Note: the PDK is modified. The flow below ran on ASAP7 with modified .lib files, in which the cells' delays, pin capacitances and power were randomly rescaled. The results are therefore not those of the original ASAP7. The other PDK files (.lef, .gds, wire RC) are unchanged.

[src/rtl/debounce_scan_ctrl.sv]
// Shared debounce engine: one sample-compare-count datapath scanned round-robin
// across N switch channels, with a one-deep press/release event slot.
module debounce_scan_ctrl #(
  parameter int N          = 4,
  parameter int TICK_DIV   = 1000,
  parameter int STABLE_CNT = 4
) (
  input  logic                 clk,
  input  logic                 rst,
  input  logic                 en,
  input  logic [N-1:0]         sw_i,
  output logic [N-1:0]         sw_o,
  output logic                 tick,
  output logic [$clog2(N)-1:0] scan_ptr,
  output logic                 ev_valid,
  output logic [$clog2(N)-1:0] ev_chan,
  output logic                 ev_rise,
  input  logic                 ev_ready
);

  localparam int PTR_W = $clog2(N);
  localparam int PRE_W = $clog2(TICK_DIV);
  localparam int CNT_W = ($clog2(STABLE_CNT) < 1) ? 1 : $clog2(STABLE_CNT);

  localparam logic [PRE_W-1:0] PRE_LAST = PRE_W'(TICK_DIV - 1);
  localparam logic [CNT_W-1:0] CNT_LAST = CNT_W'(STABLE_CNT - 1);
  localparam logic [PTR_W-1:0] PTR_LAST = PTR_W'(N - 1);

  logic [N-1:0]     sync1;
  logic [N-1:0]     sync2;
  logic [PRE_W-1:0] pre;
  logic [CNT_W-1:0] cnt [N];

  logic             s_p;
  logic             o_p;
  logic [CNT_W-1:0] cnt_p;
  logic             differ;
  logic             at_last;
  logic             slot_free;
  logic             commit;

  assign tick = en && (pre == PRE_LAST);

  // Event handshake: an event transfers on a cycle where ev_valid && ev_ready.
  // ev_chan/ev_rise hold while ev_valid && !ev_ready; ev_ready alone is ignored.
  // The slot counts as free in the cycle it is being drained, so a commit
  // landing on a transfer cycle replaces the event with no bubble.
  always_comb begin
    s_p       = sync2[scan_ptr];
    o_p       = sw_o[scan_ptr];
    cnt_p     = cnt[scan_ptr];
    differ    = (s_p != o_p);
    at_last   = (cnt_p == CNT_LAST);
    slot_free = !ev_valid || ev_ready;
    commit    = tick && differ && at_last && slot_free;
  end

  always_ff @(posedge clk or posedge rst) begin
    if (rst) begin
      sync1 <= '0;
      sync2 <= '0;
    end else begin
      sync1 <= sw_i;
      sync2 <= sync1;
    end
  end

  always_ff @(posedge clk or posedge rst) begin
    if (rst) begin
      pre <= '0;
    end else if (en) begin
      pre <= tick ? '0 : pre + 1'b1;
    end
  end

  // A deferred commit leaves cnt parked at its last value so the next visit retries.
  always_ff @(posedge clk or posedge rst) begin
    if (rst) begin
      scan_ptr <= '0;
      sw_o     <= '0;
      for (int i = 0; i < N; i++) cnt[i] <= '0;
    end else if (tick) begin
      scan_ptr <= (scan_ptr == PTR_LAST) ? '0 : scan_ptr + 1'b1;
      if (!differ) begin
        cnt[scan_ptr] <= '0;
      end else if (!at_last) begin
        cnt[scan_ptr] <= cnt_p + 1'b1;
      end else if (slot_free) begin
        cnt[scan_ptr]  <= '0;
        sw_o[scan_ptr] <= s_p;
      end
    end
  end

  always_ff @(posedge clk or posedge rst) begin
    if (rst) begin
      ev_valid <= 1'b0;
      ev_chan  <= '0;
      ev_rise  <= 1'b0;
    end else if (commit) begin
      ev_valid <= 1'b1;
      ev_chan  <= scan_ptr;
      ev_rise  <= s_p;
    end else if (ev_valid && ev_ready) begin
      ev_valid <= 1'b0;
    end
  end

endmodule

[config.mk]
export PLATFORM = asap7
export DESIGN_NAME = debounce_scan_ctrl
export DESIGN_NICKNAME = d
export VERILOG_FILES = /design/src/rtl/debounce_scan_ctrl.sv
export SDC_FILE = /design/constraint.sdc
export NUM_CORES = 1
export LEC_CHECK = 0
export BUFFER_PORTS_ARGS = -buffer_cell BUFx3_ASAP7_75t_R
export CAP_MARGIN = 20
export CORE_UTILIZATION = 59
export CORNER = WC
export DETAILED_ROUTE_END_ITERATION = 6
export PLACE_DENSITY = 0.87
export SKIP_LAST_GASP = 1
export SYNTH_ARGS = -nofsm -noshare
export SYNTH_HDL_FRONTEND = slang
export SYNTH_SLANG_ARGS = --single-unit
export WC_NLDM_LIB_FILES = /design/modified/asap7sc7p5t_AO_RVT_SS_nldm_211120.lib /design/modified/asap7sc7p5t_INVBUF_RVT_SS_nldm_220122.lib /design/modified/asap7sc7p5t_OA_RVT_SS_nldm_211120.lib /design/modified/asap7sc7p5t_SIMPLE_RVT_SS_nldm_211120.lib /design/modified/asap7sc7p5t_SEQ_RVT_SS_nldm_220123.lib
[constraint.sdc]
# times in ps, capacitances in fF
create_clock -name clk -period 840 [get_ports clk]
set_input_delay 84 -clock clk [delete_from_list [all_inputs] [get_ports clk]]
set_output_delay 84 -clock clk [all_outputs]
set_load 2 [all_outputs]
[asap7_excerpts/config.mk]
# Excerpt of asap7/config.mk
# The design's config.mk overrides what is set with ?=.
export DONT_USE_CELLS          = *x1p*_ASAP7* *xp*_ASAP7*
export DONT_USE_CELLS          += SDF* ICG*
export IO_PLACER_H             ?= M4
export IO_PLACER_V             ?= M5
export MIN_ROUTING_LAYER       ?= M2
export MIN_CLK_ROUTING_LAYER   ?= M4
export MAX_ROUTING_LAYER       ?= M7
[asap7_excerpts/tech.lef]
# Excerpt of asap7/lef/asap7_tech_1x_201209.lef
LAYER M1
  TYPE ROUTING ;
  DIRECTION VERTICAL ;
  PITCH 0.036 ;
  WIDTH 0.018 ;
END M1
LAYER M2
  TYPE ROUTING ;
  DIRECTION HORIZONTAL ;
  WIDTH 0.018 ;
  PITCH 0.045 0.036 ;
END M2
LAYER M3
  TYPE ROUTING ;
  DIRECTION VERTICAL ;
  PITCH 0.036 ;
  WIDTH 0.018 ;
END M3
LAYER M4
  TYPE ROUTING ;
  DIRECTION HORIZONTAL ;
  PITCH 0.048 ;
  WIDTH 0.024 ;
END M4
LAYER M5
  TYPE ROUTING ;
  DIRECTION VERTICAL ;
  PITCH 0.048 ;
  WIDTH 0.024 ;
END M5
LAYER M6
  TYPE ROUTING ;
  DIRECTION HORIZONTAL ;
  PITCH 0.064 ;
  WIDTH 0.032 ;
END M6
LAYER M7
  TYPE ROUTING ;
  DIRECTION VERTICAL ;
  PITCH 0.064 ;
  WIDTH 0.032 ;
  TYPE ROUTING ;
  DIRECTION VERTICAL ;
END M7
# Excerpt of asap7/lef/asap7sc7p5t_28_R_1x_220121a.lef
SITE asap7sc7p5t
  CLASS CORE ;
  SIZE 0.054 BY 0.270 ;
END asap7sc7p5t
[asap7_excerpts/setRC.tcl]
# Excerpt of asap7/setRC.tcl
# kohm/um and fF/um, for estimates until the routed wires are extracted.
set_layer_rc -layer M2 -resistance 4.62311E-02 -capacitance 1.84542E-01
set_layer_rc -layer M3 -resistance 3.63251E-02 -capacitance 1.53955E-01
set_layer_rc -layer M4 -resistance 2.03083E-02 -capacitance 1.89434E-01
set_layer_rc -layer M5 -resistance 1.93005E-02 -capacitance 1.71593E-01
set_layer_rc -layer M6 -resistance 1.18619E-02 -capacitance 1.76146E-01
set_layer_rc -layer M7 -resistance 1.25311E-02 -capacitance 1.47030E-01
set_wire_rc -signal -resistance 3.23151E-02 -capacitance 1.73323E-01
set_wire_rc -clock -resistance 5.13971E-02 -capacitance 1.44549E-01
[asap7_excerpts/modified/cells.lib]
/* Modified .lib (not the original ASAP7 values) */
/* Excerpt of the modified library that the flow read. It holds, for a selection of cell families,
   the type with the most instances after synthesis. Some cells of the worst setup path after
   synthesis are included. Delay tables are given for some arcs of that path, cut to the rows and
   columns near its slews and loads. Where several tables fit an arc's edges, the slowest sets its
   delay; tables that set no delay on this path are left out. Further tables are examples, with
   their first few index points only. All files have the units and conditions of the first. Other
   cells, attributes and tables are omitted. */
/* /design/modified/asap7sc7p5t_AO_RVT_SS_nldm_211120.lib (modified) */
library (asap7sc7p5t_AO_RVT_SS_nldm_211120) {
  delay_model : table_lookup;
  capacitive_load_unit (1,ff);
  leakage_power_unit : "1pW";
  time_unit : "1ps";
  voltage_unit : "1V";
  nom_voltage : 0.63;
  lu_table_template (delay_template_7x7_x1) {
    variable_1 : input_net_transition;
    variable_2 : total_output_net_capacitance;
  }
  cell (AO32x1_ASAP7_75t_R) {
    area : 0.11664;
    leakage_power () {
      value : 2788.63;
    }
    pin (Y) {
      direction : output;
      function : "(A1 * A2 * A3) + (B1 * B2)";
      max_capacitance : 46.08;
      timing () {
        related_pin : "A3";
        timing_sense : positive_unate;
        timing_type : combinational;
        when : "(A1 * A2 * B1 * !B2)";
        cell_fall (delay_template_7x7_x1) {
          index_1 ("20, 40");
          index_2 ("0.72, 1.44");
          values ( \
            "75.1434, 83.3451", \
            "82.9312, 91.1426" \
          );
        }
      }
    }
    pin (A1) {
      direction : input;
      capacitance : 0.485657;
      rise_capacitance : 0.48267;
      fall_capacitance : 0.485657;
    }
    pin (A2) {
      direction : input;
      capacitance : 0.398168;
      rise_capacitance : 0.398168;
      fall_capacitance : 0.395379;
    }
    pin (A3) {
      direction : input;
      capacitance : 0.4484;
      rise_capacitance : 0.4484;
      fall_capacitance : 0.444427;
    }
    pin (B1) {
      direction : input;
      capacitance : 0.432008;
      rise_capacitance : 0.432008;
      fall_capacitance : 0.431763;
    }
    pin (B2) {
      direction : input;
      capacitance : 0.388018;
      rise_capacitance : 0.388018;
      fall_capacitance : 0.38366;
    }
  }
}
/* /design/modified/asap7sc7p5t_INVBUF_RVT_SS_nldm_220122.lib (modified) */
library (asap7sc7p5t_INVBUF_RVT_SS_nldm_211120) {
  lu_table_template (delay_template_7x7_x1) {
    variable_1 : input_net_transition;
    variable_2 : total_output_net_capacitance;
  }
  power_lut_template (power_template_7x7_x1) {
    variable_1 : input_transition_time;
    variable_2 : total_output_net_capacitance;
  }
  cell (BUFx2_ASAP7_75t_R) {
    area : 0.0729;
    leakage_power () {
      value : 2979.72;
    }
    pin (Y) {
      direction : output;
      function : "A";
      max_capacitance : 92.16;
    }
    pin (A) {
      direction : input;
      capacitance : 0.49637;
      rise_capacitance : 0.49637;
      fall_capacitance : 0.496248;
    }
  }
  cell (BUFx3_ASAP7_75t_R) {
    area : 0.08748;
    pin (Y) {
      direction : output;
      function : "A";
      max_capacitance : 92.16;
      timing () {
        related_pin : "A";
        timing_sense : positive_unate;
        timing_type : combinational;
        cell_fall (delay_template_7x7_x1) {
          index_1 ("20, 40, 80");
          index_2 ("1.44, 2.88, 5.76");
          values ( \
            "27.3786, 30.4634, 35.6087", \
            "33.7057, 36.767, 41.9316", \
            "43.3468, 46.7017, 52.0925" \
          );
        }
      }
    }
    pin (A) {
      direction : input;
      capacitance : 0.575953;
      rise_capacitance : 0.575903;
      fall_capacitance : 0.575953;
    }
  }
  cell (INVx1_ASAP7_75t_R) {
    area : 0.04374;
    leakage_power () {
      value : 968.806;
    }
    pin (Y) {
      direction : output;
      function : "!A";
      max_capacitance : 46.08;
      timing () {
        related_pin : "A";
        timing_sense : negative_unate;
        timing_type : combinational;
        cell_rise (delay_template_7x7_x1) {
          index_1 ("5, 10");
          index_2 ("0.72, 1.44, 2.88");
          values ( \
            "9.04179, 13.3072, 21.7296", \
            "10.652, 14.9468, 23.3789" \
          );
        }
      }
      internal_power () {
        related_pin : "A";
        rise_power (power_template_7x7_x1) {
          index_1 ("5, 10, 20");
          index_2 ("0.72, 1.44, 2.88");
          values ( \
            "0.0968372, 0.0983321, 0.0993948", \
            "0.094069, 0.0961998, 0.0974525", \
            "0.0908971, 0.0923703, 0.0939401" \
          );
        }
      }
    }
    pin (A) {
      direction : input;
      capacitance : 0.509314;
      rise_capacitance : 0.509314;
      fall_capacitance : 0.508739;
    }
  }
}
/* /design/modified/asap7sc7p5t_OA_RVT_SS_nldm_211120.lib (modified) */
library (asap7sc7p5t_OA_RVT_SS_nldm_211120) {
  lu_table_template (delay_template_7x7_x1) {
    variable_1 : input_net_transition;
    variable_2 : total_output_net_capacitance;
  }
  cell (OA211x2_ASAP7_75t_R) {
    area : 0.11664;
    pin (Y) {
      direction : output;
      function : "(A1 * B * C) + (A2 * B * C)";
      max_capacitance : 92.16;
      timing () {
        related_pin : "B";
        timing_sense : positive_unate;
        timing_type : combinational;
        when : "(A1 * A2 * C)";
        cell_fall (delay_template_7x7_x1) {
          index_1 ("20, 40, 80");
          index_2 ("1.44, 2.88, 5.76");
          values ( \
            "73.6915, 81.6566, 94.1583", \
            "82.6828, 90.6424, 103.205", \
            "102.14, 109.89, 122.386" \
          );
        }
      }
    }
    pin (A1) {
      direction : input;
      capacitance : 0.398216;
      rise_capacitance : 0.396048;
      fall_capacitance : 0.398216;
    }
    pin (A2) {
      direction : input;
      capacitance : 0.423635;
      rise_capacitance : 0.423635;
      fall_capacitance : 0.423239;
    }
    pin (B) {
      direction : input;
      capacitance : 0.321149;
      rise_capacitance : 0.321149;
      fall_capacitance : 0.316743;
    }
    pin (C) {
      direction : input;
      capacitance : 0.330137;
      rise_capacitance : 0.330137;
      fall_capacitance : 0.324077;
    }
  }
  cell (OA21x2_ASAP7_75t_R) {
    area : 0.10206;
    leakage_power () {
      value : 2196.2;
    }
    pin (Y) {
      direction : output;
      function : "(A1 * B) + (A2 * B)";
      max_capacitance : 92.16;
    }
    pin (A1) {
      direction : input;
      capacitance : 0.451444;
      rise_capacitance : 0.447331;
      fall_capacitance : 0.451444;
    }
    pin (A2) {
      direction : input;
      capacitance : 0.477773;
      rise_capacitance : 0.477773;
      fall_capacitance : 0.477088;
    }
    pin (B) {
      direction : input;
      capacitance : 0.467815;
      rise_capacitance : 0.467815;
      fall_capacitance : 0.462481;
    }
  }
}
/* /design/modified/asap7sc7p5t_SIMPLE_RVT_SS_nldm_211120.lib (modified) */
library (asap7sc7p5t_SIMPLE_RVT_SS_nldm_211120) {
  lu_table_template (delay_template_7x7_x1) {
    variable_1 : input_net_transition;
    variable_2 : total_output_net_capacitance;
  }
  power_lut_template (power_template_7x7_x1) {
    variable_1 : input_transition_time;
    variable_2 : total_output_net_capacitance;
  }
  cell (AND2x2_ASAP7_75t_R) {
    area : 0.08748;
    leakage_power () {
      value : 2168.12;
    }
    pin (Y) {
      direction : output;
      function : "(A * B)";
      max_capacitance : 92.16;
    }
    pin (A) {
      direction : input;
      capacitance : 0.50567;
      rise_capacitance : 0.50567;
      fall_capacitance : 0.493984;
    }
    pin (B) {
      direction : input;
      capacitance : 0.554138;
      rise_capacitance : 0.553573;
      fall_capacitance : 0.554138;
    }
  }
  cell (AND2x4_ASAP7_75t_R) {
    area : 0.1458;
    pin (Y) {
      direction : output;
      function : "(A * B)";
      max_capacitance : 184.32;
      timing () {
        related_pin : "B";
        timing_sense : positive_unate;
        timing_type : combinational;
        cell_fall (delay_template_7x7_x1) {
          index_1 ("40, 80");
          index_2 ("2.88, 5.76, 11.52");
          values ( \
            "45.4196, 50.5937, 59.662", \
            "57.882, 63.5217, 72.9094" \
          );
        }
      }
    }
    pin (A) {
      direction : input;
      capacitance : 1.07668;
      rise_capacitance : 1.07668;
      fall_capacitance : 1.05459;
    }
    pin (B) {
      direction : input;
      capacitance : 1.03381;
      rise_capacitance : 1.0332;
      fall_capacitance : 1.03381;
    }
  }
  cell (NAND2x1_ASAP7_75t_R) {
    area : 0.08748;
    leakage_power () {
      value : 1438.06;
    }
    pin (Y) {
      direction : output;
      function : "(!A) + (!B)";
      max_capacitance : 46.08;
      timing () {
        related_pin : "B";
        timing_sense : negative_unate;
        timing_type : combinational;
        cell_fall (delay_template_7x7_x1) {
          index_1 ("10, 20");
          index_2 ("0.72, 1.44");
          values ( \
            "16.7926, 21.8476", \
            "21.4341, 27.1943" \
          );
        }
      }
    }
    pin (A) {
      direction : input;
      capacitance : 0.860156;
      rise_capacitance : 0.860156;
      fall_capacitance : 0.829951;
    }
    pin (B) {
      direction : input;
      capacitance : 0.859733;
      rise_capacitance : 0.859647;
      fall_capacitance : 0.859733;
    }
  }
  cell (NOR2x1_ASAP7_75t_R) {
    area : 0.08748;
    leakage_power () {
      value : 1812.39;
    }
    pin (Y) {
      direction : output;
      function : "(!A * !B)";
      max_capacitance : 46.08;
      timing () {
        related_pin : "A";
        timing_sense : negative_unate;
        timing_type : combinational;
        cell_rise (delay_template_7x7_x1) {
          index_1 ("5, 10, 20");
          index_2 ("0.72, 1.44");
          values ( \
            "15.4786, 20.6402", \
            "17.2902, 22.4902", \
            "20.4264, 25.6652" \
          );
        }
      }
    }
    pin (A) {
      direction : input;
      capacitance : 0.752164;
      rise_capacitance : 0.730474;
      fall_capacitance : 0.752164;
    }
    pin (B) {
      direction : input;
      capacitance : 0.764523;
      rise_capacitance : 0.764523;
      fall_capacitance : 0.763145;
    }
  }
  cell (OR4x1_ASAP7_75t_R) {
    area : 0.10206;
    leakage_power () {
      value : 1466.79;
    }
    pin (Y) {
      direction : output;
      function : "(A) + (B) + (C) + (D)";
      max_capacitance : 46.08;
      timing () {
        related_pin : "C";
        timing_sense : positive_unate;
        timing_type : combinational;
        cell_fall (delay_template_7x7_x1) {
          index_1 ("20, 40");
          index_2 ("1.44, 2.88");
          values ( \
            "85.16, 98.389", \
            "89.6823, 102.927" \
          );
        }
      }
      internal_power () {
        related_pin : "D";
        rise_power (power_template_7x7_x1) {
          index_1 ("5, 10");
          index_2 ("0.72, 1.44, 2.88");
          values ( \
            "0.0642765, 0.0665087, 0.0683363", \
            "0.0628336, 0.065015, 0.0669588" \
          );
        }
      }
    }
    pin (A) {
      direction : input;
      capacitance : 0.45427;
      rise_capacitance : 0.45427;
      fall_capacitance : 0.451959;
    }
    pin (B) {
      direction : input;
      capacitance : 0.418102;
      rise_capacitance : 0.412854;
      fall_capacitance : 0.418102;
    }
    pin (C) {
      direction : input;
      capacitance : 0.414799;
      rise_capacitance : 0.408317;
      fall_capacitance : 0.414799;
    }
    pin (D) {
      direction : input;
      capacitance : 0.430456;
      rise_capacitance : 0.422539;
      fall_capacitance : 0.430456;
    }
  }
  cell (TIEHIx1_ASAP7_75t_R) {
    area : 0.04374;
    leakage_power () {
      value : 1.01567;
    }
    pin (H) {
      direction : output;
      function : "1";
    }
  }
  cell (XOR2x2_ASAP7_75t_R) {
    area : 0.16038;
    leakage_power () {
      value : 3258.61;
    }
    pin (Y) {
      direction : output;
      function : "(A * !B) + (!A * B)";
      max_capacitance : 92.16;
      timing () {
        related_pin : "A";
        timing_sense : positive_unate;
        timing_type : combinational;
        when : "!B";
        cell_rise (delay_template_7x7_x1) {
          index_1 ("5, 10");
          index_2 ("1.44, 2.88");
          values ( \
            "31.1007, 36.8492", \
            "32.4721, 38.2083" \
          );
        }
      }
    }
    pin (A) {
      direction : input;
      capacitance : 0.779475;
      rise_capacitance : 0.720826;
      fall_capacitance : 0.779475;
    }
    pin (B) {
      direction : input;
      capacitance : 0.829064;
      rise_capacitance : 0.829064;
      fall_capacitance : 0.8217;
    }
  }
}
/* /design/modified/asap7sc7p5t_SEQ_RVT_SS_nldm_220123.lib (modified) */
library (asap7sc7p5t_SEQ_RVT_SS_nldm_220123) {
  lu_table_template (delay_template_7x7) {
    variable_1 : input_net_transition;
    variable_2 : total_output_net_capacitance;
  }
  power_lut_template (passive_power_template_7x1) {
    variable_1 : input_transition_time;
  }
  cell (DFFASRHQNx1_ASAP7_75t_R) {
    area : 0.37908;
    leakage_power () {
      value : 4645.09;
    }
    pin (QN) {
      direction : output;
      function : "IQN";
      max_capacitance : 46.08;
      timing () {
        related_pin : "CLK";
        timing_sense : non_unate;
        timing_type : rising_edge;
        cell_rise (delay_template_7x7) {
          index_1 ("5, 10");
          index_2 ("2.88, 5.76");
          values ( \
            "164.941, 202.876", \
            "168.091, 206.025" \
          );
        }
      }
    }
    pin (CLK) {
      direction : input;
      capacitance : 0.438322;
      rise_capacitance : 0.438322;
      fall_capacitance : 0.43773;
      internal_power () {
        when : "(!D * !RESETN * !SETN * !QN)";
        rise_power (passive_power_template_7x1) {
          index_1 ("5, 10, 20");
          values ( \
            "0.14222, 0.141166, 0.139498" \
          );
        }
      }
    }
    pin (D) {
      direction : input;
      capacitance : 0.533089;
      rise_capacitance : 0.533089;
      fall_capacitance : 0.52691;
    }
    pin (RESETN) {
      direction : input;
      capacitance : 0.711065;
      rise_capacitance : 0.711065;
      fall_capacitance : 0.708077;
    }
    pin (SETN) {
      direction : input;
      capacitance : 1.03667;
      rise_capacitance : 1.03667;
      fall_capacitance : 1.03616;
    }
    ff (IQN,IQNN) {
      clear : "!SETN";
      clocked_on : "CLK";
      next_state : "!D";
      preset : "!RESETN";
    }
  }
}
The following results are with the modified .lib, not the original.
== Yosys cells after proc, flatten, opt, wreduce, memory -nomap -nowiden ==
Index checks and enable logic that the tools add are counted.

* Bits of input ports: 8
* Flip-flop bits (word level): 36
* Word-level logic and storage cells: 59
* Output and inout bits: 11

* $add $sub $neg: 3
* Reductions and logical operators: 12
* Equality and inequality tests: 5
* Order comparisons: 4
* Muxes and demuxes: 20
* Bitwise logic cells: 3

{| class="wikitable"
|+ Operator list
! operator !! count
|-
| 8-bit 2-to-1 mux || 3
|-
| 10-bit by 1-bit adder with 10-bit output, second input constant || 1
|-
| 10-bit equality test, second input constant || 1
|-
| 10-bit 2-to-1 mux || 1
|-
| 8-bit bitwise AND || 1
|-
| 8-bit bitwise mux || 1
|-
| 2-bit 2-to-1 mux || 4
|-
| 8-bit NOT || 1
|-
| 1-bit logical AND || 7
|-
| 1-bit 2-to-1 mux || 5
|-
| 2-bit by 1-bit adder with 2-bit output, second input constant || 2
|-
| 1-bit binary-select mux with 2-bit select || 2
|-
| 2-bit binary-select mux with 2-bit select || 1
|-
| 4-bit bitwise mux || 1
|-
| 2-bit demux with 2-bit select || 1
|-
| 2-bit equality test, second input constant || 2
|-
| 4-bit AND reduction || 1
|-
| 3-bit >= comparator, second input constant || 1
|-
| 2-bit by 3-bit < comparator with 1-bit output, second input constant || 1
|-
| 3-bit by 1-bit < comparator with 1-bit output, second input constant || 1
|-
| 3-bit by 2-bit inequality test with 1-bit output, second input constant || 1
|-
| 2-bit NOT with 3-bit output || 1
|-
| 1-bit demux with 2-bit select || 1
|-
| 2-bit by 1-bit >= comparator with 1-bit output, second input constant || 1
|-
| 5 further kinds || 5
|}

== Depth between registers and ports, before layout ==
* Depth in word-level cells: 10
* Depth in mapped cells: 9
* Depth with buffers taken out: 7

== Worst setup path after synthesis ==
OpenSTA, ideal clock, no wires.

* Path type: reg-to-reg
* Start point: register scan_ptr[0]
* End point: register cnt[5] (netlist name)
* Arrival: 672.8 ps
* Setup time: 18.3 ps
* Stages on the path, launching flop included: 9
* Required time: 821.7 ps
* Setup slack: 148.9 ps
* Clock period less this slack: 691.1 ps
* Path buffers: 2
* Path through: DFFASRHQNx1 -> BUFx12f -> NAND2x1 -> OA211x2 -> OR4x1 -> AND2x4 -> OA211x2 -> AO32x1 -> BUFx3

* Cells in the longest elaborated chain, start to end: 10
* Elaborated cells on any way between the ends: 24
* Classes of those cells: add/sub: 1; order compare: 2; eq/ne: 3; mux: 13; bitwise: 3; reduce/logical: 2

{| class="wikitable"
|+ Ends and longest elaborated chain
! what !! line !! text
|-
| from (decl) || 14 || <nowiki>output logic [$clog2(N)-1:0] scan_ptr,</nowiki>
|-
| from (signal assigned) || 83 || <nowiki>scan_ptr <= (scan_ptr == PTR_LAST) ? '0 : scan_ptr + 1'b1;</nowiki>
|-
| 2-bit NOT with 3-bit output (implied by the code) || -- ||
|-
| 3-bit >= comparator (implied by the code) / 3-bit by 1-bit < comparator with 1-bit output (equally long branches) || 85, 87, 89 ||
|-
| 1-bit logical AND (implied by the code) || 85, 87, 89 ||
|-
| 2-bit 2-to-1 mux (implied by the code) || 85, 87, 89 ||
|-
| 2-bit demux with 2-bit select || 85, 87, 89 ||
|-
| 8-bit NOT (no line) || -- ||
|-
| 8-bit bitwise AND (no line) || -- ||
|-
| 8-bit 2-to-1 mux || 88 || <nowiki>end else if (slot_free) begin</nowiki>
|-
| 8-bit 2-to-1 mux || 86 || <nowiki>end else if (!at_last) begin</nowiki>
|-
| 8-bit 2-to-1 mux || 84 || <nowiki>if (!differ) begin</nowiki>
|-
| to (signal, indexed assignment) || 87 || <nowiki>cnt[scan_ptr] <= cnt_p + 1'b1;</nowiki>
|-
| to (decl) || 32 || <nowiki>logic [CNT_W-1:0] cnt [N];</nowiki>
|}

Parallel ways exist; a longest one is shown, timed or not. The select of a mux whose other input is x is not followed.
A chain may end at the register's enable or synchronous reset.

== Worst setup path in the final report ==
* Start point: register pre[5]
* End point: register cnt[2] (netlist name)

* Cells in the longest elaborated chain, start to end: 3

{| class="wikitable"
|+ Ends and longest elaborated chain
! what !! line !! text
|-
| from (decl) || 31 || <nowiki>logic [PRE_W-1:0] pre;</nowiki>
|-
| from (signal assigned) || 72 || <nowiki>pre <= tick ? '0 : pre + 1'b1;</nowiki>
|-
| 10-bit equality test || 42 || <nowiki>assign tick = en && (pre == PRE_LAST);</nowiki>
|-
| 1-bit logical AND || 42 ||
|-
| 2-bit AND reduction (no line) || -- ||
|}

Every way passes these cells.

== Cells and area after synthesis, for the excerpt's cell types ==
{| class="wikitable"
|+ Instances and area
! cell !! count !! area (µm²)
|-
| DFFASRHQNx1 || 36 || 13.647
|-
| INVx1 || 28 || 1.225
|-
| NAND2x1 || 12 || 1.050
|-
| OR4x1 || 11 || 1.123
|-
| AND2x2 || 11 || 0.962
|-
| OA21x2 || 9 || 0.919
|-
| BUFx2 || 8 || 0.583
|-
| AO32x1 || 7 || 0.816
|-
| OA211x2 || 5 || 0.583
|-
| BUFx3 || 5 || 0.437
|-
| XOR2x2 || 4 || 0.642
|-
| NOR2x1 || 3 || 0.262
|-
| AND2x4 || 1 || 0.146
|-
| TIEHIx1 || 1 || 0.044
|-
| types not in the excerpt (17) || 44 || 5.278
|-
| total || 185 || 27.717
|}

== Worst setup path after synthesis, arc by arc ==
OpenSTA, ideal clock, no wires.

* Path type: reg-to-reg
* Launch clock arrival: 0.0 ps

{| class="wikitable"
|+ Arc by arc
! cell !! pins !! transitions !! input transition (ps) !! fanout !! output load (fF) !! arc delay (ps) !! output arrival (ps)
|-
| DFFASRHQNx1 || CLK->QN || rise->rise || 0.0 || 6 || 5.51 || 196.5 || 196.5
|-
| BUFx12f || A->Y || rise->rise || 165.7 || 10 || 6.77 || 51.3 || 247.7
|-
| NAND2x1 || B->Y || rise->fall || 19.4 || 1 || 0.32 || 18.0 || 265.7
|-
| OA211x2 || B->Y || fall->fall || 24.4 || 2 || 1.20 || 74.4 || 340.1
|-
| OR4x1 || C->Y || fall->fall || 29.8 || 3 || 2.45 || 96.7 || 436.8
|-
| AND2x4 || B->Y || fall->fall || 52.4 || 7 || 3.27 || 50.0 || 486.8
|-
| OA211x2 || C->Y || fall->fall || 19.5 || 4 || 1.88 || 79.4 || 566.2
|-
| AO32x1 || A3->Y || fall->fall || 34.3 || 1 || 0.58 || 79.1 || 645.2
|-
| BUFx3 || A->Y || fall->fall || 26.8 || 1 || 0.53 || 27.6 || 672.8
|}

* Arrival: 672.8 ps
* Required time: 821.7 ps
* Setup slack: 148.9 ps

The following results are with the modified .lib, not the original.
==> run summary <==
The flow ran to the end, and the final reports show no timing, DRC or antenna violations. The tools report the count of endpoints failing hold in the final timing report as 0. The layout-stage area growth over the synthesis result was 15.2%; the initial cell density of the core was 60.4%.

The largest single stage delay on the critical path is 217 ps. After synthesis, the netlist uses 31 different library cells. Global routing consumed, over all layers together, 7.30% of the routing resources. In this run the power density over the cells is 1970 nW/um^2. For this run, design rule violations remaining after detail routing come to 0.

The run gives 0 as the remaining global-route overflow. For the area of the multi-input gates, the log shows 11.4 um^2. TritonCTS built the clock tree.

The data arrival time of the critical path came out at 757 ps. The share of synthesized area occupied by flip-flops and latches came out at 49.2%. The hold-critical path depth is 2. Among all stages on the critical path, the largest delay is contributed by DFFASRHQNx1. The final critical-path required period was 742 ps.

The count of max-cap constraint violations came out at 0. The number of levels the H-tree was split into is 2. Cells with a size suffix above 1 make up 30.5% of the layout.

Along the worst path, the maximum fanout reaches 17. In this run the core area contains 25 standard-cell rows. Using the TritonRoute via totals, the vias-per-cell ratio works out to 6.42. Worst reg-to-reg path cell count: 6.

The count of nets left with antenna violations once routing finished came out at 0. The analysis attributes to net switching a power of 24.5 uW. In this run, placement finished with an instance count of 277. For the pin with the worst max-slew slack, the measured transition is 213 ps.

Traced cell by cell, the critical path runs through OR4x1, OR3x1, OR2x2, INVx1, AND4x1, AO32x1. Setup repair after global routing left no endpoint under its margin. The clock network is responsible for 24.7% of the overall power. The standard cell area after detailed placement was 31.3 um^2; the sequential fraction of design power was 47.4%.

The pin count of the biggest net entering global routing is 37. Summing all flip-flop and latch instances after layout gives 13.6 um^2. After detailed routing, the average wire length per cell comes to 1.54 um. The total area inside the core boundary comes to 45.9 um^2.

The total of fill cells in the finished design is 243, and the sum of negative setup slack is 0 ps. The count of buffers added on input and output ports is 18. The mapped netlist covers 27.7 um^2.

The repair_antennas step left the layout with diodes totalling 0. In the synthesized netlist, the number of instances is 185. The worst path uses 88.4% of the clock period. The primary flip-flop cell chosen by synthesis mapping is DFFASRHQNx1.

The internal portion of the total power is 38.1 uW. The number of sinks handled by clock tree synthesis came out at 36. The final max-slew violation count was 0. For this design the static power due to leakage is 0.381 uW. After synthesis, the share of flip-flops with an asynchronous set or reset is 100%. The maximum frequency from static timing analysis was 1350 MHz; the total buffers and inverters traversed by the critical path was 1. On the final layout, the worst clock skew is 7.37 ps. The floorplan die area is 78.4 um^2, and the number of top-level pins is 19. Finished layout cell area: 31.9 um^2. The detailed router finished its first iteration with 19 violations. Clock root buffer: BUFx2. After clock tree synthesis, the clock-pin slew on the worst setup and hold paths is 42 ps. Combinational logic burns 27.9% of the power. The required time of the critical path is 855 ps, and the area share of the leading cell type in the synthesized netlist is 49.2%.

No sink is reached through more buffers than the 2 on the longest clock path. Each instance of the synthesized netlist takes up on average 0.150 um^2. Setup violations remaining at the end of the flow were counted as 0. The final standard cell count with taps included and fillers excluded is 286. Routability-driven placement finished with a final weighted congestion of 0.510. The synthesis-stage register bit count is 36. The first detailed-routing pass ran for 4 iterations. Measured along the y axis, the die boundary spans 8.85 um. The biggest area contributor in the post-synthesis netlist is DFFASRHQNx1. Measured along the x axis, the die boundary spans 8.85 um. The critical path is of the reg2reg type. The first global-routing pass estimated 730 um of wire. The category of the worst setup path capture point is a register. The tools report the HPWL after detailed placement as 320 um. Final net count: 246. Final hold analysis gives a worst-case slack of 8.39 ps. Among cell families on the critical path, the largest total delay comes from simple AND/OR/NAND/NOR gates. In this run, CTS created clock tree buffers numbering 5. The critical path crosses 6 cells after its start point.

At the end of the flow the core is filled with cells to 69.5%. The clock reaches the later pin of the worst-skew pair after 67 ps. Wires add up to 441 um. The fraction of power spent switching nets was 38.9%. Path category of the worst min-delay check: in2reg.

STA classifies the critical path startpoint as a register. Number of synthesis warnings: 1. Ranked by total cell area, the synthesized netlist is headed by DFFASRHQNx1 49%, INVx1 4.4%, OR4x1 4.1%. The logs give 1,667 for the number of global-route vias before repair and 0.000474 V for the worst vdd rail ir drop. In the layout the commonest cells are 36 x DFFASRHQNx1, 36 x TIEHIx1, 27 x INVx1, 21 x BUFx3, 12 x NAND2x1.

The routed layout has 1,835 vias. Measured against its own limit, the worst slew margin works out to 33.3%. The run gives 0 as the number of resized instances in the post-cts repair step.
-- area by class of cell --
cell class	count	share of cell area, %
well taps	50	4.57
multi-input cells	105	35.8
repair buffers	25	6.67
flip-flops and latches	36	42.7
clock buffers	5	1.14
inverters	29	4.11
tie cells	36	4.93
-- sequential cells by signal, indices dropped and copies added, names as in the netlist --
name / count
scan_ptr: 2
pre: 10
cnt: 8
ev_chan: 2
sw_o: 4
sync1: 4
sync2: 4
ev_rise: 1
ev_valid: 1
-- synth_stat cells (2+ instances only) --
cell type    number
AND4x1            2
NOR2x1            3
BUFx3             5
AO211x2           4
INVx1            28
OR3x1             9
AND5x1            3
XNOR2x2           2
NAND2x1          12
OR5x1             4
AND2x2           11
DFFASRHQNx1      36
XOR2x2            4
BUFx2             8
AND3x1            4
OR2x2             3
OAI21x1           3
OA211x2           5
AO21x1            3
OA21x2            9
OR4x1            11
AO32x1            7
-- final timing paths --
check / start / slack, ps / to
max: pre[5] / 98 / cnt[2]
min: sw_i[2] / 8 / sync1[2]
max reg2reg: pre[5] / 98 / cnt[2]
min reg2reg: sync1[0] / 106 / sync2[0]
max in group asynchronous: rst / 755 / sync2[1]
min in group asynchronous: rst / 16 / pre[1]
-- what timing repair did --
| action | in CTS | in global routing |
|---|---|---|
| setup buffers | 0 | 0 |
| hold endpoints to repair | 4 | 0 |
| hold buffers | 4 | 0 |
-- routing by layer --
metal  vias up  routed length, um  global-route usage (%)
M1         700                  -                       -
M2        1021                156                    15.8
M3          98                232                    15.0
M4          16                 39                    2.40
M5           0                 12                    2.34
M6           0                  0                       0
M7           -                  0                       0
-- through the flow --
stage               worst slack [ps]  power [uW]
finish                          97.6        63.0
global placement                 122        47.0
detailed placement               111        47.5
global route                    73.5        66.1
CTS                             99.0        63.3
floorplan                        149        44.9
-- power groups by stage --
stage                     registers [uW]  clock network [uW]  logic [uW]
after global placement              30.0                   0        17.0
after global routing                30.3                17.2        18.6
after CTS                           29.7                16.0        17.5
after detailed placement            30.3                   0        17.2
final                               29.9                15.6        17.6
after floorplan                     29.6                   0        15.3
-- cells by family (layout without fill, tap and decap cells) --
logic type	count (synthesis)	in the layout	share of synthesized area, %
other	1	36	0.158
buffers and inverters	43	59	9.31
AO/OA/AOI/OAI	35	35	15.9
AND/OR/NAND/NOR	64	64	21.9
flip-flops	36	36	49.2
XOR/XNOR	6	6	3.47
Power figures use the tool's default switching activity.
